===== config.mk =====
export PLATFORM = asap7
export DESIGN_NAME = button_event_ctrl
export DESIGN_NICKNAME = d
export VERILOG_FILES = /design/src/rtl/btn_evt_pkg.sv /design/src/rtl/btn_press_tracker.sv /design/src/rtl/button_event_ctrl.sv
export SDC_FILE = /design/constraint.sdc
export NUM_CORES = 1
export LEC_CHECK = 0
export BUFFER_PORTS_ARGS = -buffer_cell BUFx4_ASAP7_75t_R
export CORE_UTILIZATION = 65
export CORNER = BC
export DETAILED_ROUTE_END_ITERATION = 16
export HOLD_SLACK_MARGIN = 10.0
export PLACE_DENSITY = 0.94
export SETUP_SLACK_MARGIN = 2.0
export SYNTH_ARGS = -nofsm -noshare
export SYNTH_HDL_FRONTEND = slang
export SYNTH_SLANG_ARGS = --single-unit

===== constraint.sdc =====
# times in ps, capacitances in fF
create_clock -name Clk -period 820 [get_ports Clk]
set_input_delay 123 -clock Clk [delete_from_list [all_inputs] [get_ports Clk]]
set_output_delay 123 -clock Clk [all_outputs]
set_load 3 [all_outputs]

===== src/rtl/btn_evt_pkg.sv =====
// Shared types for the button event controller.
//   evt_type_t : event code carried on the event port
//   state_t    : per-button press tracker state
//   id_width() : width of a button index (minimum 1 bit)
package btn_evt_pkg;

   typedef enum logic [1:0] {
      EVT_NONE   = 2'd0,
      EVT_SHORT  = 2'd1,
      EVT_LONG   = 2'd2,
      EVT_REPEAT = 2'd3
   } evt_type_t;

   typedef enum logic [1:0] {
      IDLE  = 2'd0,
      HELD  = 2'd1,
      LONGH = 2'd2
   } state_t;

   function automatic int id_width(input int n);
      return (n > 1) ? $clog2(n) : 1;
   endfunction

endpackage


===== src/rtl/btn_press_tracker.sv =====
// Per-button press classifier. Emits a one-cycle strobe with an event type
// the cycle after a button edge or hold threshold.
//   clk_i, rst_ni : clock, async active-low reset
//   btn_i         : debounced button level, 1 = pressed
//   emit_o        : event strobe
//   type_o        : event type, valid with emit_o
// Optional: BTN_AUTOREPEAT_EN enables REPEAT events while held after LONG.
module btn_press_tracker
   import btn_evt_pkg::*;
#(
   parameter int LONG_CYCLES   = 8,
`ifdef BTN_AUTOREPEAT_EN
   parameter int REPEAT_CYCLES = 4,
`endif
   parameter int CNT_W         = 25
) (
   input  logic      clk_i,
   input  logic      rst_ni,
   input  logic      btn_i,
   output logic      emit_o,
   output evt_type_t type_o
);

   localparam logic [CNT_W-1:0] LONG_LAST = CNT_W'(LONG_CYCLES - 1);
`ifdef BTN_AUTOREPEAT_EN
   localparam logic [CNT_W-1:0] REP_LAST  = CNT_W'(REPEAT_CYCLES - 1);
`endif

   state_t           state_q, state_d;
   logic [CNT_W-1:0] cnt_q, cnt_d;
   logic             btn_q;
   logic             emit_q, emit_d;
   evt_type_t        type_q, type_d;
   logic             rise, fall;

   assign rise = btn_i & ~btn_q;
   assign fall = ~btn_i & btn_q;

   always_comb begin
      state_d = state_q;
      cnt_d   = cnt_q;
      emit_d  = 1'b0;
      type_d  = type_q;
      case (state_q)
         IDLE: begin
            if (rise) begin
               state_d = HELD;
               cnt_d   = '0;
            end
         end
         HELD: begin
            // Release is checked first so a release on the threshold cycle
            // still counts as a short press.
            if (fall) begin
               state_d = IDLE;
               cnt_d   = '0;
               emit_d  = 1'b1;
               type_d  = EVT_SHORT;
            end else if (cnt_q == LONG_LAST) begin
               state_d = LONGH;
               cnt_d   = '0;
               emit_d  = 1'b1;
               type_d  = EVT_LONG;
            end else begin
               cnt_d = cnt_q + 1'b1;
            end
         end
         LONGH: begin
            if (fall) begin
               state_d = IDLE;
               cnt_d   = '0;
            end
`ifdef BTN_AUTOREPEAT_EN
            else if (cnt_q == REP_LAST) begin
               cnt_d  = '0;
               emit_d = 1'b1;
               type_d = EVT_REPEAT;
            end else begin
               cnt_d = cnt_q + 1'b1;
            end
`endif
         end
         default: begin
            state_d = IDLE;
            cnt_d   = '0;
         end
      endcase
   end

   always_ff @(posedge clk_i or negedge rst_ni) begin
      if (!rst_ni) begin
         state_q <= IDLE;
         cnt_q   <= '0;
         btn_q   <= 1'b0;
         emit_q  <= 1'b0;
         type_q  <= EVT_NONE;
      end else begin
         state_q <= state_d;
         cnt_q   <= cnt_d;
         btn_q   <= btn_i;
         emit_q  <= emit_d;
         type_q  <= type_d;
      end
   end

   assign emit_o = emit_q;
   assign type_o = type_q;

endmodule


===== src/rtl/button_event_ctrl.sv =====
// Button event controller: per-button press trackers feed one pending slot
// each; a round-robin arbiter serializes them onto a valid/ready event port.
//   Clk, Reset_n         : clock, async active-low reset
//   btn[N_BTN]           : debounced button levels
//   evt_valid/evt_ready  : event handshake
//   evt_id, evt_type     : source button and event code
//   evt_ovf / ovf_clr    : sticky dropped-event flag and its clear
// Optional: BTN_AUTOREPEAT_EN enables REPEAT events (uses REPEAT_CYCLES).
module button_event_ctrl
   import btn_evt_pkg::*;
#(
   parameter int N_BTN         = 4,
   parameter int LONG_CYCLES   = 25_000_000,
   parameter int REPEAT_CYCLES = 5_000_000,
   parameter int CNT_W         = 25,
   localparam int ID_W         = id_width(N_BTN)
) (
   input  logic             Clk,
   input  logic             Reset_n,
   input  logic [N_BTN-1:0] btn,
   output logic             evt_valid,
   input  logic             evt_ready,
   output logic [ID_W-1:0]  evt_id,
   output evt_type_t        evt_type,
   output logic             evt_ovf,
   input  logic             ovf_clr
);

   // Largest hold count the counter must reach; the named block below only
   // elaborates when CNT_W is too narrow, making the misconfiguration visible
   // in the hierarchy.
   localparam longint MAX_CYC = (LONG_CYCLES > REPEAT_CYCLES) ? LONG_CYCLES : REPEAT_CYCLES;
   if ((MAX_CYC >> CNT_W) != 0) begin : g_cnt_w_too_small
   end

   logic      [N_BTN-1:0] emit;
   evt_type_t [N_BTN-1:0] emit_type;

   for (genvar i = 0; i < N_BTN; i++) begin : g_trk
      btn_press_tracker #(
         .LONG_CYCLES  (LONG_CYCLES),
`ifdef BTN_AUTOREPEAT_EN
         .REPEAT_CYCLES(REPEAT_CYCLES),
`endif
         .CNT_W        (CNT_W)
      ) u_trk (
         .clk_i (Clk),
         .rst_ni(Reset_n),
         .btn_i (btn[i]),
         .emit_o(emit[i]),
         .type_o(emit_type[i])
      );
   end

   logic      [N_BTN-1:0] pend_q, pend_d;
   evt_type_t [N_BTN-1:0] pend_type_q, pend_type_d;
   logic                  evt_valid_q;
   logic      [ID_W-1:0]  evt_id_q, rr_ptr_q, rr_next;
   evt_type_t             evt_type_q, grant_type;
   logic                  ovf_q, drop, free, grant_any;
   logic      [ID_W-1:0]  grant_id, idx;
   logic      [N_BTN-1:0] grant_oh;
   int                    tmp;

   assign free = ~evt_valid_q | evt_ready;

   // A fresh strobe counts as a request too, so an idle button reaches the
   // port two cycles after its edge instead of three.
   always_comb begin
      grant_any = 1'b0;
      grant_id  = '0;
      grant_oh  = '0;
      idx       = '0;
      tmp       = 0;
      if (free) begin
         for (int k = 0; k < N_BTN; k++) begin
            tmp = int'(rr_ptr_q) + k;
            if (tmp >= N_BTN) tmp = tmp - N_BTN;
            idx = ID_W'(tmp);
            if (!grant_any && (pend_q[idx] || emit[idx])) begin
               grant_any     = 1'b1;
               grant_id      = idx;
               grant_oh[idx] = 1'b1;
            end
         end
      end
   end

   // The slot holds the older event, so it goes out before a same-cycle strobe.
   assign grant_type = pend_q[grant_id] ? pend_type_q[grant_id] : emit_type[grant_id];
   assign rr_next    = (grant_id == ID_W'(N_BTN - 1)) ? '0 : grant_id + 1'b1;

   always_comb begin
      pend_d      = pend_q;
      pend_type_d = pend_type_q;
      drop        = 1'b0;
      for (int k = 0; k < N_BTN; k++) begin
         if (grant_oh[k]) begin
            // Granted: a strobe either bypassed an empty slot or refills it.
            pend_d[k] = pend_q[k] & emit[k];
            if (emit[k]) pend_type_d[k] = emit_type[k];
         end else if (emit[k]) begin
            if (pend_q[k]) begin
               drop = 1'b1;
            end else begin
               pend_d[k]      = 1'b1;
               pend_type_d[k] = emit_type[k];
            end
         end
      end
   end

   always_ff @(posedge Clk or negedge Reset_n) begin
      if (!Reset_n) begin
         pend_q      <= '0;
         pend_type_q <= {N_BTN{EVT_NONE}};
         evt_valid_q <= 1'b0;
         evt_id_q    <= '0;
         evt_type_q  <= EVT_NONE;
         rr_ptr_q    <= '0;
         ovf_q       <= 1'b0;
      end else begin
         pend_q      <= pend_d;
         pend_type_q <= pend_type_d;
         if (free) begin
            evt_valid_q <= grant_any;
            if (grant_any) begin
               evt_id_q   <= grant_id;
               evt_type_q <= grant_type;
               rr_ptr_q   <= rr_next;
            end
         end
         if (drop)         ovf_q <= 1'b1;
         else if (ovf_clr) ovf_q <= 1'b0;
      end
   end

   assign evt_valid = evt_valid_q;
   assign evt_id    = evt_id_q;
   assign evt_type  = evt_type_q;
   assign evt_ovf   = ovf_q;

endmodule


==> metrics, run 1 <==
buffer type at the clock tree root=BUFx4_ASAP7_75t_R; LEAKAGE=58.3 nW; proportion of register bits with asynchronous set or reset after synthesis=100%; DR iter-0 viols=271; M2 Track Usage GR=23.5%; 1st-pass router iterations=4; post-synthesis cell type with the largest combined area=DFFASRHQNx1_ASAP7_75t_R; GR Util All Layers=9.85%; number of global-route vias before repair=6771; CP Class=input pin to flop; Critical Path Start=btn[0]; highest cell delay on the worst timing path=45 ps; Mapped Avg Cell Area=0.151 um^2; power density cells=7050 mW/mm^2; clock net sink count=144; number of slew-limit violations in the final report=0; chain of cells forming the critical path=BUFx4, OR2x2, OA211x2, OR4x1, OR4x1, OR5x1, XOR2x2, AND2x2; total vias in the final route=7399; max_cap viols=0; sum of M3 wire segment lengths after detailed routing=928 um; share of final-layout standard cells stronger than drive strength 1=20.1%; result of the run=finished clean; crit path buf inv count=1; starting density of the core=65.6%; cell area after synthesis=111 um^2; final clock period utilization by the worst path=39.6%; cell with the most instances after synthesis=DFFASRHQNx1_ASAP7_75t_R; Peak Freq=3080 MHz; Max rail drop VDD=2.28 mV; horizontal die dimension=15.0 um; largest fanout on the critical path=9; Overflow after GRT=0; weighted congestion at the end of routability-driven global placement=0.572; Least-Margin Pin Slew=241 ps; Setup Viol. Count Final=0; Post-Route Utilization=74.2%; data arrival time of the critical path=372 ps; worst slew margin relative to its limit=24.6%; first-pass GRT wire length=3010 um; Synth Register Bits=144; sequential area share after synthesis=49.4%; number of remaining DRC errors=0; DP HPWL=1190 um; count of synthesis-stage warnings from yosys=1; unrepaired setup endpoints after global routing=no; Die Area=226 um^2; buffer depth of the longest clock path=2; hold-fix buffer count after cts=0; Setup Buffers After CTS=0; post-CTS clock slew at the launch and capture registers of the worst setup and hold paths=13 ps; clock tree from TritonCTS=done; number of cell rows=48; Critical Path Most Common Cell=OR4x1_ASAP7_75t_R; Net count, final=894; via/cell ratio=7.44; final wirelength=1760 um; number of primary I/O pins=14; cell type of the slowest stage on the worst timing path=OR4x1_ASAP7_75t_R; pin count of the biggest net entering global routing=92; critical hold path startpoint=g_trk[2].u_trk.type_o[0]; number of H-tree levels=4; gr busiest metal=M2; M2 routed wirelength after detailed routing=628 um; IO buf count=13; TritonCTS Buffers=17; post-synthesis cell count=733; M4 track demand over resource=2.64%; final count of hold timing violations=0; setup TNS=0 ps; startpoint class of the critical path=input pin; cell types with the highest counts after synthesis=DFFASRHQNx1_ASAP7_75t_R, AND3x1_ASAP7_75t_R, NAND2x1_ASAP7_75t_R, OR3x1_ASAP7_75t_R, INVx1_ASAP7_75t_R; top flip-flop cell by instance count after synthesis=DFFASRHQNx1_ASAP7_75t_R; clk_skew=5.46 ps; launch point of the worst reg-to-reg path=g_trk[2].u_trk.cnt_q[1]; final antenna-violating net count=0; die height=15.0 um; count of antenna diodes in the layout=0; min Tclk post-route=325 ps; area fraction of the dominant cell type after synthesis=49.4%; Crit path max-delay family=simple AND/OR/NAND/NOR gates; critical path endpoint category=flop; number of distinct library cells after synthesis=35; area overhead of the layout relative to synthesis=13.2%; routed length on M4=183 um; core area=169 um^2; latest clock arrival within the worst-skew pair=65 ps; routed length per placed instance=1.77 um; type of the most critical hold path=flop to flop; top cells by area in the synthesized netlist=DFFASRHQNx1_ASAP7_75t_R, AND3x1_ASAP7_75t_R, NAND2x1_ASAP7_75t_R, OR3x1_ASAP7_75t_R, OAI21x1_ASAP7_75t_R; post_cts resized=0; Global Route M3 Usage=20.0%; required time at the endpoint of the critical path=868 ps
## cell usage in the layout, fill, tap and decap left out, types with 2 or more instances in the layout
cell type | netlist | layout
NOR2x1_ASAP7_75t_R | 12 | 12
MAJx2_ASAP7_75t_R | 4 | 4
NAND2x1_ASAP7_75t_R | 65 | 65
BUFx8_ASAP7_75t_R | 0 | 2
NAND3x1_ASAP7_75t_R | 7 | 7
AOI211x1_ASAP7_75t_R | 2 | 2
XNOR2x2_ASAP7_75t_R | 3 | 3
AND4x1_ASAP7_75t_R | 5 | 5
OA211x2_ASAP7_75t_R | 12 | 12
OA31x2_ASAP7_75t_R | 2 | 2
AOI22x1_ASAP7_75t_R | 4 | 4
BUFx4_ASAP7_75t_R | 0 | 14
TIEHIx1_ASAP7_75t_R | 1 | 144
BUFx12_ASAP7_75t_R | 0 | 5
BUFx10_ASAP7_75t_R | 0 | 16
OR3x1_ASAP7_75t_R | 58 | 58
AO31x2_ASAP7_75t_R | 2 | 2
DFFASRHQNx1_ASAP7_75t_R | 144 | 144
AOI21x1_ASAP7_75t_R | 9 | 9
INVx5_ASAP7_75t_R | 0 | 2
AND5x1_ASAP7_75t_R | 4 | 4
OR5x1_ASAP7_75t_R | 14 | 14
AO21x1_ASAP7_75t_R | 27 | 27
OR4x1_ASAP7_75t_R | 32 | 32
AND3x1_ASAP7_75t_R | 90 | 90
OA21x2_ASAP7_75t_R | 15 | 15
XOR2x2_ASAP7_75t_R | 20 | 20
OR2x2_ASAP7_75t_R | 34 | 34
OA22x2_ASAP7_75t_R | 2 | 2
AND2x2_ASAP7_75t_R | 38 | 38
INVx4_ASAP7_75t_R | 0 | 4
INVx1_ASAP7_75t_R | 51 | 51
AO221x1_ASAP7_75t_R | 4 | 4
OAI21x1_ASAP7_75t_R | 35 | 35
AO32x1_ASAP7_75t_R | 10 | 10
## worst reg2reg max path: cells and delay by family, from the launching register on
kind	cells	stage delay, ps
xor gates and xnor gates	1	29
and+or+nand+nor	6	218
DFF	1	57
## state kept, by name (all words and copies together) (netlist names)
| name | cells |
|---|---|
| g_trk.u_trk.cnt_q | 100 |
| g_trk.u_trk.state_q | 8 |
| evt_type | 2 |
| rr_ptr_q | 2 |
| evt_valid | 1 |
| pend_type_q | 8 |
| evt_id | 2 |
| g_trk.u_trk.btn_q | 4 |
| g_trk.u_trk.type_o | 8 |
| g_trk.u_trk.emit_o | 4 |
| pend_q | 4 |
| evt_ovf | 1 |
## through the flow
| step | std cells | instance area [um^2] | hold WS, ps | total power, mW | worst slack (ps) |
|---|---|---|---|---|---|
| after floorplan | 876 | 117 | 37.0 | 0.566 | 457 |
| after global placement | 963 | 119 | 38.1 | 0.596 | 436 |
| after global routing | 995 | 125 | 39.5 | 0.910 | 493 |
| final | 995 | 125 | 38.6 | 0.883 | 495 |
| after CTS | 995 | 125 | 38.8 | 0.882 | 496 |
| after detailed placement | 963 | 119 | 38.5 | 0.599 | 434 |
## routing by layer
layer	vias to the layer above	share of wire, %
M7	-	0
M6	0	0
M5	0	1.2
M4	33	10
M3	475	53
M2	4127	36
M1	2764	-
## logic make-up (layout without fill, tap and decap cells)
| logic type | Yosys count | after routing | synth area share [%] |
|---|---|---|---|
| adders and majority gates | 4 | 4 | 0.475 |
| other | 1 | 144 | 0.0396 |
| xor gates and xnor gates | 23 | 23 | 3.34 |
| DFF | 144 | 144 | 49.4 |
| buffers and inverters | 74 | 97 | 3.56 |
| and+or+nand+nor | 362 | 362 | 30.1 |
| AOI/OAI and AO/OA | 125 | 125 | 13.1 |
## final timing paths
check / end / slack, ps / cells past startpoint
worst max-delay path: g_trk[0].u_trk.cnt_q[21] / 495 / 8
worst max register to register: g_trk[2].u_trk.cnt_q[21] / 500 / 7
worst min-delay path: g_trk[2].u_trk.type_o[0] / 39 / 1
min in group asynchronous: g_trk[3].u_trk.cnt_q[17] / 71 / 1
max in group asynchronous: g_trk[0].u_trk.cnt_q[0] / 583 / 2
worst min register to register: g_trk[2].u_trk.type_o[0] / 39 / 1
## power breakdown
part,internal [mW],switching [mW]
clock,0.173,0.111
combinational,0.142,0.181
sequential,0.230,0.0459
total,0.545,0.338
## area by class of cell
type	count	area, um^2
clock inverters	8	0.948
clock buffers	24	4.88
flip-flops and latches	144	54.6
inverters	51	2.23
multi-input cells	514	52.0
repair buffers	14	1.41
tie cells	144	6.30
well taps	96	2.80
fillers	793	43.5
(Power assumes the default switching activity.)
==> inputs of run 2 (changes only) <==
--- a/config.mk
+++ b/config.mk
@@ -5,12 +5,13 @@
 export SDC_FILE = /design/constraint.sdc
 export NUM_CORES = 1
 export LEC_CHECK = 0
+export ABC_AREA = 1
 export BUFFER_PORTS_ARGS = -buffer_cell BUFx4_ASAP7_75t_R
-export CORE_UTILIZATION = 65
+export CORE_UTILIZATION = 57
 export CORNER = BC
 export DETAILED_ROUTE_END_ITERATION = 16
 export HOLD_SLACK_MARGIN = 10.0
-export PLACE_DENSITY = 0.94
+export PLACE_DENSITY = 0.88
 export SETUP_SLACK_MARGIN = 2.0
 export SYNTH_ARGS = -nofsm -noshare
 export SYNTH_HDL_FRONTEND = slang
==> constraint.sdc (replaced) <==
# times in ps, capacitances in fF
create_clock -name Clk -period 270 [get_ports Clk]
set_input_delay 40.5 -clock Clk [delete_from_list [all_inputs] [get_ports Clk]]
set_output_delay 40.5 -clock Clk [all_outputs]
set_load 3 [all_outputs]
==> metrics, run 2 <==
CP Class=flop to flop; TritonCTS Buffers=17; post-synthesis cell count=955; clock tree from TritonCTS=done; switching power of the nets=1.75 mW; simple-gate area share of the yosys netlist=33.4%; part of the power in combinational logic=56.2%; number of slew-limit violations in the final report=0; Critical Path Most Common Cell=NAND2x2_ASAP7_75t_R; unrepaired setup endpoints after global routing=yes; Post-Route Utilization=68.1%; Area after DPL=139 um^2; pre-CTS setup slack=-0.875 ps; result of the run=finished clean; buffer type at the clock tree root=BUFx4_ASAP7_75t_R; type of the most critical hold path=input pin to async pin; share of the synthesized area in compound gates (AO/OA/AOI/OAI)=15.3%; final count of hold timing violations=0; post-CTS clock slew at the launch and capture registers of the worst setup and hold paths=12 ps; Crit path max-delay family=compound AO/OA/AOI/OAI gates; dominant combinational cell family by area after synthesis=simple AND/OR/NAND/NOR gates; crit path buf inv count=2; Reg power frac=22.6%; Synth Register Bits=144; sequential area share after synthesis=43.1%; filler cell count in the final layout=996; final wirelength=2170 um; clk_skew=6.15 ps; cell type of the slowest stage on the worst timing path=DFFASRHQNx1_ASAP7_75t_R; switching fraction of total power=46.2%; number of cell rows=54; number of remaining DRC errors=0; adder-cell share of the synthesized area=0.311%; area overhead of the layout relative to synthesis=16.4%; number of distinct library cells after synthesis=37; 1st-pass router iterations=4; highest cell delay on the worst timing path=48 ps; Largest register FFs=100; Overflow after GRT=0; via/cell ratio=6.74; IO buf count=13; weighted congestion at the end of routability-driven global placement=0.597; number of H-tree levels=4; final antenna-violating net count=0; Max rail drop VDD=12.8 mV; Net count, final=1189; clock net sink count=144; Internal Dissipation=2.04 mW; share of final-layout standard cells stronger than drive strength 1=17.9%; pin count of the biggest net entering global routing=68; Least-Margin Pin Slew=106 ps; top flip-flop cell by instance count after synthesis=DFFASRHQNx1_ASAP7_75t_R; first-pass GRT wire length=3660 um; horizontal die dimension=16.9 um; routed length per placed instance=1.67 um; critical path endpoint category=flop; total vias in the final route=8766; data arrival time of the critical path=316 ps; final clock period utilization by the worst path=99.2%; chain of cells forming the critical path=INVx2, AOI21x1, OAI21x1, NAND2x2, NOR2x2, NAND2x2, AOI21x1, NAND2x2, BUFx6f, OAI21x1, OA21x2, NAND2x2; top cells by area in the synthesized netlist=DFFASRHQNx1_ASAP7_75t_R, NAND2x1_ASAP7_75t_R, NOR2x1_ASAP7_75t_R, AND3x1_ASAP7_75t_R, OAI21x1_ASAP7_75t_R; cell area after synthesis=127 um^2; top library cells by usage in the layout, fill and taps aside=INVx1_ASAP7_75t_R, DFFASRHQNx1_ASAP7_75t_R, TIEHIx1_ASAP7_75t_R; setup slack of the critical path after layout=2.23 ps; Power, Total=3.78 mW; area fraction of the dominant cell type after synthesis=43.1%; starting density of the core=58.5%; cell with the most instances after synthesis=INVx1_ASAP7_75t_R; largest fanout on the critical path=7; GR Util All Layers=9.60%; register with the most flip-flops=g_trk.u_trk.cnt_q; DP HPWL=1600 um; power density cells=25700 mW/mm^2; number of primary I/O pins=14; buffer depth of the longest clock path=2; proportion of register bits with asynchronous set or reset after synthesis=100%; cell types with the highest counts after synthesis=INVx1_ASAP7_75t_R, DFFASRHQNx1_ASAP7_75t_R, NAND2x1_ASAP7_75t_R, NOR2x1_ASAP7_75t_R, AND3x1_ASAP7_75t_R; setup TNS=0 ps; post-synthesis cell type with the largest combined area=DFFASRHQNx1_ASAP7_75t_R; number of global-route vias before repair=8249; Setup Viol. Count Final=0; required time at the endpoint of the critical path=318 ps; DR iter-0 viols=208; worst slew margin relative to its limit=66.8%; core area=217 um^2; Peak Freq=3730 MHz; LEAKAGE=70.4 nW; count of synthesis-stage warnings from yosys=1; Mapped Avg Cell Area=0.133 um^2; fraction of power consumed by the clock network=21.2%; Die Area=286 um^2; area of all placed cells without fillers=147 um^2; max_cap viols=0; post-synthesis share of cell area spent on xor and xnor gates=0.771%; die height=16.9 um; startpoint class of the critical path=flop; latest clock arrival within the worst-skew pair=65 ps; min Tclk post-route=268 ps; count of antenna diodes in the layout=0
[run 2: cell types whose count changed after synthesis, moves of 30 or more]
| cell | change |
|---|---|
| OR3x1_ASAP7_75t_R | -58 |
| INVx1_ASAP7_75t_R | +95 |
| NOR2x1_ASAP7_75t_R | +98 |
| OAI21x1_ASAP7_75t_R | +37 |
| AOI21x1_ASAP7_75t_R | +30 |
| NAND2x1_ASAP7_75t_R | +69 |
[run 2: area by class of cell]
cell class                      count  area [um^2]  area share (%)
Tie cell                          144         6.30            4.27
Multi-Input combinational cell    637         63.5            43.1
Inverter                          149         6.59            4.47
Clock buffer                       23         4.55            3.09
Sequential cell                   144         54.6            37.0
Tap cell                          108         3.15            2.14
Timing Repair Buffer               88         8.08            5.48
Clock inverter                      7        0.583           0.396
[run 2: logic make-up after synthesis]
| group | Yosys count |
|---|---|
| AND/OR/NAND/NOR | 455 |
| AO/OA/AOI/OAI | 173 |
| buffers and inverters | 173 |
| flip-flops | 144 |
| XOR/XNOR | 6 |
| adder cells (fa/ha/maj) | 3 |
| other | 1 |
[run 2: metrics by stage]
step | std cells | hold slack (ps)
2_1_floorplan | 1098 | 23.6
3_3_place_gp | 1242 | 38.9
3_5_place_dp | 1242 | 39.6
4_1_cts | 1291 | 14.5
5_1_grt | 1300 | 12.9
6_report | 1300 | 14.0
[run 2: what timing repair did]
item,in CTS,in global routing
hold buffers,15,0
setup buffers,4,8
pin swaps,2,22
gates cloned,0,1
endpoints found under the setup margin,3,27
resized for setup,1,10
endpoints found under the hold margin,31,0
[run 2: per-layer routing]
layer	vias up	wire, um	GRT usage [%]
M1	3400	-	-
M2	4893	771	21.4
M3	450	1200	21.4
M4	23	170	2.14
M5	0	27	1.51
M6	0	0	0
M7	-	0	0
[run 2: path summary, 6_finish.rpt]
path | start | endpoint | slack, ps | depth (start not counted)
max | rr_ptr_q[0] | evt_ovf | 2 | 12
min | Reset_n | g_trk[0].u_trk.cnt_q[18] | 14 | 4
max reg2reg | rr_ptr_q[0] | evt_ovf | 2 | 12
min reg2reg | g_trk[0].u_trk.cnt_q[4] | g_trk[0].u_trk.cnt_q[4] | 40 | 1
max in group asynchronous | Reset_n | g_trk[1].u_trk.cnt_q[6] | 208 | 4
min in group Clk | ovf_clr | evt_ovf | 16 | 5
[run 2: worst register-to-register path: stages, from the launching register on]
cell,delay (ps)
DFFASRHQNx1_ASAP7_75t_R,48
INVx2_ASAP7_75t_R,18
AOI21x1_ASAP7_75t_R,22
OAI21x1_ASAP7_75t_R,15
NAND2x2_ASAP7_75t_R,19
NOR2x2_ASAP7_75t_R,15
NAND2x2_ASAP7_75t_R,15
AOI21x1_ASAP7_75t_R,14
NAND2x2_ASAP7_75t_R,18
BUFx6f_ASAP7_75t_R,19
OAI21x1_ASAP7_75t_R,18
OA21x2_ASAP7_75t_R,24
NAND2x2_ASAP7_75t_R,8
[run 2: power groups by stage]
stage | Clock (mW) | Sequential, mW | Combinational, mW
6_report | 0.803 | 0.854 | 2.13
5_1_grt | 0.835 | 0.861 | 2.21
4_1_cts | 0.807 | 0.854 | 2.00
3_5_place_dp | 0 | 0.865 | 1.95
3_3_place_gp | 0 | 0.865 | 1.92
2_1_floorplan | 0 | 0.843 | 1.66
